==> src/rtl/fifo_wr_arbiter.sv <==
`default_nettype none
// ============================================================================
//  Module   : fifo_wr_arbiter
//  Purpose  : Round-robin arbiter that lets N requesters share the write
//             port of a single-clock FIFO (fifo1 write side). A requester
//             is granted ownership for up to MAX_BURST beats, then gives the
//             port up and becomes lowest priority for the next arbitration.
//  Ports    : wclk        - clock (fifo1 write clock)
//             wrst        - synchronous active-high reset
//             req_valid   - per-requester data valid            [N]
//             req_data    - per-requester data, i at [i*DW+:DW] [N*DW]
//             req_ready   - per-requester accept                [N]
//             wfull       - fifo1 full flag
//             winc        - fifo1 write enable
//             wdata       - fifo1 write data                    [DW]
//             grant_vld   - a requester owns the write port
//             grant_id    - index of the current owner
//             wr_count    - running count of beats written (wraps)
//  Revision : 1.0 - initial release
// ============================================================================
module fifo_wr_arbiter #(
  parameter int DW        = 8,
  parameter int N         = 4,
  parameter int MAX_BURST = 4,
  localparam int C_IW     = (N > 1) ? $clog2(N) : 1
) (
  input  logic             wclk,
  input  logic             wrst,
  input  logic [N-1:0]     req_valid,
  input  logic [N*DW-1:0]  req_data,
  output logic [N-1:0]     req_ready,
  input  logic             wfull,
  output logic             winc,
  output logic [DW-1:0]    wdata,
  output logic             grant_vld,
  output logic [C_IW-1:0]  grant_id,
  output logic [15:0]      wr_count
);

  localparam int C_BW = (MAX_BURST > 1) ? $clog2(MAX_BURST) : 1;
  localparam logic [C_BW-1:0] C_LAST = C_BW'(MAX_BURST - 1);

  typedef enum logic [0:0] {
    S_IDLE  = 1'b0,
    S_GRANT = 1'b1
  } state_t;

  state_t            r_state;
  logic [C_IW-1:0]   r_owner;
  logic [C_IW-1:0]   r_rr_ptr;
  logic [C_BW-1:0]   r_burst_cnt;
  logic [15:0]       r_wr_count;

  logic              w_found;
  logic [C_IW-1:0]   w_pick;
  logic [C_IW-1:0]   w_next_ptr;
  logic              w_owner_valid;
  logic              w_ready;
  logic              w_accept;

  // Rotating priority search: first valid requester starting at r_rr_ptr.
  always_comb begin
    w_found = 1'b0;
    w_pick  = '0;
    for (int k = 0; k < N; k++) begin
      automatic int idx = (int'(r_rr_ptr) + k) % N;
      if (!w_found && req_valid[idx]) begin
        w_found = 1'b1;
        w_pick  = C_IW'(idx);
      end
    end
  end

  assign w_next_ptr    = (int'(r_owner) == N - 1) ? '0 : r_owner + 1'b1;
  assign w_owner_valid = req_valid[r_owner];

  // Reset is folded in so nothing is offered to fifo1 while wrst is held,
  // even in the cycle before the first reset edge has cleared the state.
  assign w_ready  = (r_state == S_GRANT) && !wfull && !wrst;
  assign w_accept = w_ready && w_owner_valid;

  always_comb begin
    req_ready          = '0;
    req_ready[r_owner] = w_ready;
  end

  assign winc      = w_accept;
  assign wdata     = req_data[int'(r_owner)*DW +: DW];
  assign grant_vld = (r_state == S_GRANT);
  assign grant_id  = r_owner;
  assign wr_count  = r_wr_count;

  always_ff @(posedge wclk) begin
    if (wrst) begin
      r_state     <= S_IDLE;
      r_owner     <= '0;
      r_rr_ptr    <= '0;
      r_burst_cnt <= '0;
      r_wr_count  <= '0;
    end else begin
      case (r_state)
        S_IDLE: begin
          if (w_found) begin
            r_state     <= S_GRANT;
            r_owner     <= w_pick;
            r_burst_cnt <= '0;
          end
        end
        S_GRANT: begin
          if (!w_owner_valid) begin
            // Owner withdrew: give the port up even when fifo1 is full.
            r_state  <= S_IDLE;
            r_rr_ptr <= w_next_ptr;
          end else if (w_accept) begin
            r_wr_count  <= r_wr_count + 16'd1;
            r_burst_cnt <= r_burst_cnt + 1'b1;
            if (r_burst_cnt == C_LAST) begin
              r_state  <= S_IDLE;
              r_rr_ptr <= w_next_ptr;
            end
          end
          // Otherwise fifo1 is full: stall with owner and count held.
        end
        default: r_state <= S_IDLE;
      endcase
    end
  end

endmodule
`default_nettype wire

==> config.mk <==
export PLATFORM = ihp-sg13g2
export DESIGN_NAME = fifo_wr_arbiter
export DESIGN_NICKNAME = d
export VERILOG_FILES = /design/src/rtl/fifo_wr_arbiter.sv
export SDC_FILE = /design/constraint.sdc
export NUM_CORES = 1
export LEC_CHECK = 0
export ABC_AREA = 1
export BUFFER_PORTS_ARGS = -buffer_cell sg13g2_buf_4
export CORE_AREA = 25 25 104 107
export DETAILED_ROUTE_END_ITERATION = 10
export DIE_AREA = 0 0 129 132
export GPL_ROUTABILITY_DRIVEN = 0
export HOLD_SLACK_MARGIN = 0.06
export PLACE_DENSITY = 0.75
export SETUP_SLACK_MARGIN = 0.4
export SKIP_LAST_GASP = 1
export SLEW_MARGIN = 20
export SYNTH_ARGS = -nofsm -noshare
export SYNTH_HDL_FRONTEND = slang
export SYNTH_SLANG_ARGS = --single-unit
==> constraint.sdc <==
create_clock -name wclk -period 1 [get_ports wclk]
set_input_delay 0.2 -clock wclk [delete_from_list [all_inputs] [get_ports wclk]]
set_output_delay 0.2 -clock wclk [all_outputs]
set_load 0.05 [all_outputs]
==> impl_metrics.py, run 1 <==
metrics = {
    "timing": {
        "slew_violations": 0,
        "finalSetupViolations": 36,
        "post-route-min-period_ns": 1.38,
        "maxSlewHeadroom_pct": 90.2,
        "timing.hold.ws_ns": 0.323,
        "rsz0062_at_grt": "yes",
        "max_clock_freq_mhz": 723,
        "max_slew.worst_pin.slew_ns": 0.247,
        "fin_skew_ns": 0.00681,
        "finalWorstSetupSlack_ns": -0.383,
        "drv_fanout": 0,
        "hold_viol_final": 0,
        "timing.final.crit_share_pct": 138,
    },
    "cells_and_area": {
        "final_core_util_pct": 91.8,
        "antennaDiodeCount": 0,
        "nNetsFinal": 441,
        "drive_above_1_share_pct": 50.1,
        "nFillCells": 158,
        "area_delta_synth_final_pct": 118,
        "mostFrequentLayoutCell": "buf_1",
        "most-common-layout-cells": "buf_1, buf_4, buf_8",
    },
    "drt": {
        "drtPass1Iterations": 4,
        "drc": 0,
        "ant_nets": 0,
        "num_vias": 2413,
        "drt_iter0_markers": 276,
        "drt_wl_total_um": 12600,
        "wl_per_cell_um": 31.2,
        "routed_via_density": 5.99,
    },
    "global_route": {
        "grt_start_max_net_pins": 9,
        "grt_pass1_wl_um": 14200,
        "grt_antenna_before_repair": 0,
        "track_usage_pct": 7.66,
        "grt_overflow": 0,
        "grt_pass1_vias": 2014,
    },
    "power_and_ir_drop": {
        "swShare_pct": 37.2,
        "power_leakage_uw": 0.113,
        "power_uw": 4270,
        "irDropWorstVdd_uv": 7980,
        "net-switching-power_uw": 1590,
        "pwr-share-seq_pct": 33.1,
        "p_int_uw": 2680,
        "combPwrFrac_pct": 56.4,
        "p_per_area_nw_per_um2": 748,
        "clkPwrFrac_pct": 10.5,
    },
    "logic_synthesis": {
        "ys_seq_area_share_pct": 43.0,
        "synthFlopType": "dfrbpq_1",
        "synth_area_leader_cell": "dfrbpq_1",
        "synth_cells": 197,
        "ys_ff_latch": 23,
        "yosysUniqueCellTypes": 25,
        "avgSynthCellArea_um2": 13.3,
        "yosys_warnings": 1,
        "syn-cell-area_um2": 2620,
        "yosys.area.top_type_share_pct": 43.0,
        "synth_area_leaders": "dfrbpq_1, nand2_1, nor2_1",
    },
    "setup_path": {
        "endpoint_kind": "flip-flop",
        "worstPathRequired_ns": 1.09,
        "slowest_stage": "nor3_2",
        "path_class": "reg -> reg",
        "worst_path_largest_cell_delay_ns": 0.22,
        "start_kind": "flip-flop",
        "crit_buf_inv": 0,
        "ff2ff_path_depth": 9,
        "cp.arrival_ns": 1.47,
        "cp_num_cells": 9,
        "cp_max_fo": 5,
        "crit_top_cell": "nand3_1",
        "path_delay_family": "simple AND/OR/NAND/NOR gates",
        "crit_chain": "nand2_2 > nor2_2 > nand3_1 > nor3_2 > nand3_1 > nor3_2 > nand3_1 > nand2_1 > nor2_1",
    },
    "floorplan": {
        "tap-cell-count": 0,
        "core_area_um2": 6210,
        "die_area_um2": 17000,
        "start_util_pct": 42.2,
        "rows": 21,
        "die_w_um": 129,
        "ios": 71,
        "die_h_um": 132,
    },
    "status": {
        "failed_checks": "negative setup slack",
        "status": "finished, violations left",
    },
    "cts": {
        "numCtsBuffers": 5,
        "cts_buffer_depth": 2,
        "clock_sinks": 23,
        "cts_tree": "done",
        "root_buffer": "buf_4",
        "htreeDepth": 2,
        "insertion_delay_ns": 0.20,
        "clk_pin_slew_ns": 0.05,
    },
    "place": {
        "post-dp-hpwl_um": 6380,
        "io_buffers": 70,
        "dp_slack_ns": -0.233,
    },
    "run": {
        "cap_violations": 0,
    },
    "worst_hold_path": {
        "hold_depth": 2,
        "holdCritPathClass": "reg -> reg",
    },
}
-- cell usage after synthesis, drive strengths merged, types with 2 or more instances --
cell	n
xor2	2
a21oi	12
o21ai	10
inv	19
nor3	17
and2	4
and3	2
buf	3
dfrbpq	23
xnor2	2
nor2	30
nor2b	7
nand3	11
a22oi	15
nand2	37
-- registers in the layout (all words and copies together), names as in the netlist --
signal       cells
wr_count        16
r_burst_cnt      2
grant_vld        1
grant_id         2
r_rr_ptr         2
-- routing by layer --
layer / routed length, um / vias to the layer above / global-route usage (%)
Metal2: 5660 / 1126 / 18.9
Metal3: 5290 / 213 / 12.1
Metal1: - / 1068 / -
Metal5: 20 / - / 0
Metal4: 1610 / 6 / 0.321
-- cell type report --
cell class	count	area, um^2	area share [%]
clock buffers	7	87.1	1.53
multi-input cells	151	1590	27.9
repair buffers	179	2550	44.7
flip-flops and latches	23	1160	20.3
clock inverters	1	5.44	0.0955
inverters	19	145	2.55
tie cells	23	167	2.93
-- final timing paths --
| kind | from | to | slack, ns |
|---|---|---|---|
| setup / recovery | wr_count[0]$_SDFFE_PP0P_ | wr_count[15]$_SDFFE_PP0P_ | -0.38 |
| hold / removal | r_burst_cnt[1]$_SDFFE_PP0P_ | r_burst_cnt[1]$_SDFFE_PP0P_ | 0.32 |
| setup reg to reg | wr_count[0]$_SDFFE_PP0P_ | wr_count[15]$_SDFFE_PP0P_ | -0.38 |
| hold reg to reg | r_burst_cnt[1]$_SDFFE_PP0P_ | r_burst_cnt[1]$_SDFFE_PP0P_ | 0.32 |
-- metrics by stage --
| step | instances | setup TNS, ns | instance area (um^2) |
|---|---|---|---|
| after floorplan | 219 | -3.52 | 2880 |
| after global placement | 338 | -1.63 | 4260 |
| after detailed placement | 338 | -2.27 | 4260 |
| after CTS | 383 | -3.82 | 5270 |
| after global routing | 403 | -9.56 | 5700 |
| final | 403 | -7.25 | 5700 |
-- power groups by stage --
stage,logic [uW],registers (uW),clock network [uW]
after floorplan,890,1480,0
after global routing,2510,1420,479
after CTS,2030,1400,424
after detailed placement,1600,1400,0
final,2410,1410,447
after global placement,1580,1400,0
-- cell families after synthesis --
| kind of cell | synth area share [%] |
|---|---|
| compound gates | 13.8 |
| other cells | 0.277 |
| xor+xnor | 2.22 |
| simple gates | 35.5 |
| buf+inv | 5.13 |
| flops | 43.0 |
-- worst reg2reg max path: stages (launching register included) --
cell and delay [ns]:
dfrbpq_2 0.21, nand2_2 0.07, nor2_2 0.08, nand3_1 0.16, nor3_2 0.11, nand3_1 0.17, nor3_2 0.22, nand3_1 0.14
nand2_1 0.07, nor2_1 0.05
-- repair_timing --
action,CTS,global route
hold buffers,0,0
gates resized for setup,102,40
pin swaps,31,31
setup endpoints to repair,55,55
setup buffers,37,20
(Power assumes the default switching activity.)
==> run 2: changes to the inputs <==
--- a/config.mk
+++ b/config.mk
@@ -15,7 +15,6 @@
 export PLACE_DENSITY = 0.75
 export SETUP_SLACK_MARGIN = 0.4
 export SKIP_LAST_GASP = 1
-export SLEW_MARGIN = 20
 export SYNTH_ARGS = -nofsm -noshare
 export SYNTH_HDL_FRONTEND = slang
 export SYNTH_SLANG_ARGS = --single-unit
==> constraint.sdc (replaced) <==
create_clock -name wclk -period 1 [get_ports wclk]
set_input_delay 0.05 -clock wclk [delete_from_list [all_inputs] [get_ports wclk]]
set_output_delay 0.05 -clock wclk [all_outputs]
set_load 0.05 [all_outputs]
==> run 2 against run 1 <==
Compared with the run above: the run still ends with negative setup slack unresolved; final cell count rose by 0.74%; register-to-register slack lost 0.05 ns; core utilization rose by 2.7 points; largest power group unchanged; highest routed layer unchanged.
==> impl_metrics.py, run 2 (synthesis gave the netlist of run 1 again) <==
metrics = {
    "cells_and_area": {
        "most-common-layout-cells": "buf_1, buf_4, buf_8",
        "antennaDiodeCount": 0,
        "mostFrequentLayoutCell": "buf_1",
        "final_core_util_pct": 94.5,
        "drive_above_1_share_pct": 50.0,
        "nFillCells": 110,
        "nNetsFinal": 444,
        "area_delta_synth_final_pct": 124,
        "largest_reg_flops": 16,
    },
    "cts": {
        "clk_pin_slew_ns": 0.05,
        "numCtsBuffers": 5,
        "htreeDepth": 2,
        "clock_sinks": 23,
        "cts_tree": "done",
        "insertion_delay_ns": 0.19,
        "root_buffer": "buf_4",
        "cts_buffer_depth": 2,
    },
    "worst_hold_path": {
        "holdCritPathClass": "in -> reg",
        "hold_depth": 3,
    },
    "drt": {
        "drtPass1Iterations": 4,
        "drt_wl_total_um": 12700,
        "drt_iter0_markers": 219,
        "wl_per_cell_um": 31.2,
        "drc": 0,
        "routed_via_density": 5.95,
        "num_vias": 2417,
        "ant_nets": 0,
    },
    "setup_path": {
        "endpoint_kind": "flip-flop",
        "start_kind": "flip-flop",
        "worstPathRequired_ns": 1.07,
        "path_class": "reg -> reg",
        "cp_max_fo": 2,
        "cp.arrival_ns": 1.51,
        "ff2ff_path_depth": 11,
    },
    "floorplan": {
        "core_area_um2": 6210,
        "ios": 71,
        "start_util_pct": 42.2,
        "tap-cell-count": 0,
        "die_area_um2": 17000,
        "die_h_um": 132,
        "rows": 21,
        "die_w_um": 129,
    },
    "global_route": {
        "track_usage_pct": 7.18,
        "grt_overflow": 0,
        "grt_pass1_vias": 1937,
        "top_usage_layer": "Metal2",
        "grt_start_max_net_pins": 9,
        "metal2_usage_pct": 18.3,
        "grt_use_metal3_pct": 11.1,
        "grt_pass1_wl_um": 13500,
        "use_metal4_pct": 0,
        "grt_antenna_before_repair": 0,
    },
    "status": {
        "status": "finished, violations left",
        "failed_checks": "negative setup slack",
    },
    "power_and_ir_drop": {
        "p_per_area_nw_per_um2": 744,
        "irDropWorstVdd_uv": 10600,
        "power_leakage_uw": 0.116,
    },
    "timing": {
        "drv_fanout": 0,
        "slew_violations": 0,
        "fin_skew_ns": 0.00156,
        "finalWorstSetupSlack_ns": -0.438,
        "max_clock_freq_mhz": 695,
        "timing.hold.ws_ns": 0.249,
        "post-route-min-period_ns": 1.44,
        "hold_viol_final": 0,
        "rsz0062_at_grt": "yes",
        "max_slew.worst_pin.slew_ns": 0.226,
        "finalSetupViolations": 34,
        "maxSlewHeadroom_pct": 91.0,
        "timing.final.crit_share_pct": 144,
    },
    "run": {
        "cap_violations": 0,
    },
    "place": {
        "post-dp-hpwl_um": 6350,
        "dp_slack_ns": -0.247,
        "io_buffers": 70,
    },
}
-- run 2: layout make-up --
class                   count  area [um^2]  share of cell area, %
tie cells                  23          167                   2.84
inverters                  19          134                   2.29
clock buffers               7         87.1                   1.48
multi-input cells         151         1570                   26.7
flip-flops and latches     23         1160                   19.8
repair buffers            182         2740                   46.8
clock inverters             1         5.44                 0.0928
-- run 2: worst paths after layout --
| kind | start | endpoint | slack, ns |
|---|---|---|---|
| worst min-delay path | wrst | wr_count[3]$_SDFFE_PP0P_ | 0.25 |
| worst max register to register | wr_count[1]$_SDFFE_PP0P_ | wr_count[14]$_SDFFE_PP0P_ | -0.44 |
| worst max-delay path | wr_count[1]$_SDFFE_PP0P_ | wr_count[14]$_SDFFE_PP0P_ | -0.44 |
| worst min register to register | r_burst_cnt[1]$_SDFFE_PP0P_ | r_burst_cnt[1]$_SDFFE_PP0P_ | 0.32 |
-- run 2: power by group --
part | internal (uW) | switching, uW
combinational | 1240 | 1290
sequential | 1350 | 61.9
clock | 210 | 217
total | 2800 | 1570
-- run 2: critical path, stage by stage (launching register included) --
cell	delay, ns
dfrbpq_2	0.20
nand2_2	0.08
nor2_2	0.09
nand3_1	0.13
nor3_2	0.13
nand3_1	0.18
buf_1	0.12
nor2_2	0.06
nand3_1	0.10
nand2_1	0.07
nand2_1	0.08
nor2b_1	0.07
-- run 2: per-layer routing --
layer / vias to the layer above / routed length (um)
Metal5: - / 6
Metal4: 2 / 1170
Metal3: 165 / 5100
Metal2: 1170 / 6390
Metal1: 1080 / -
-- run 2: through the flow --
step                      instance area, um^2  TNS (ns)  std cells  power, uW
final                                    5870     -7.16        406       4370
after detailed placement                 4220     -1.47        332       2980
after floorplan                          2880     -3.11        219       2360
after global routing                     5870     -9.53        406       4520
after global placement                   4220    -0.927        332       2960
after CTS                                5260     -2.55        379       3950
-- run 2: what timing repair did --
action                                 4_1_cts  5_1_grt
resized for setup                           98       50
setup endpoints to repair                   54       52
endpoints found under the hold margin        2        2
setup buffers                               39       26
pin swaps                                   30       34
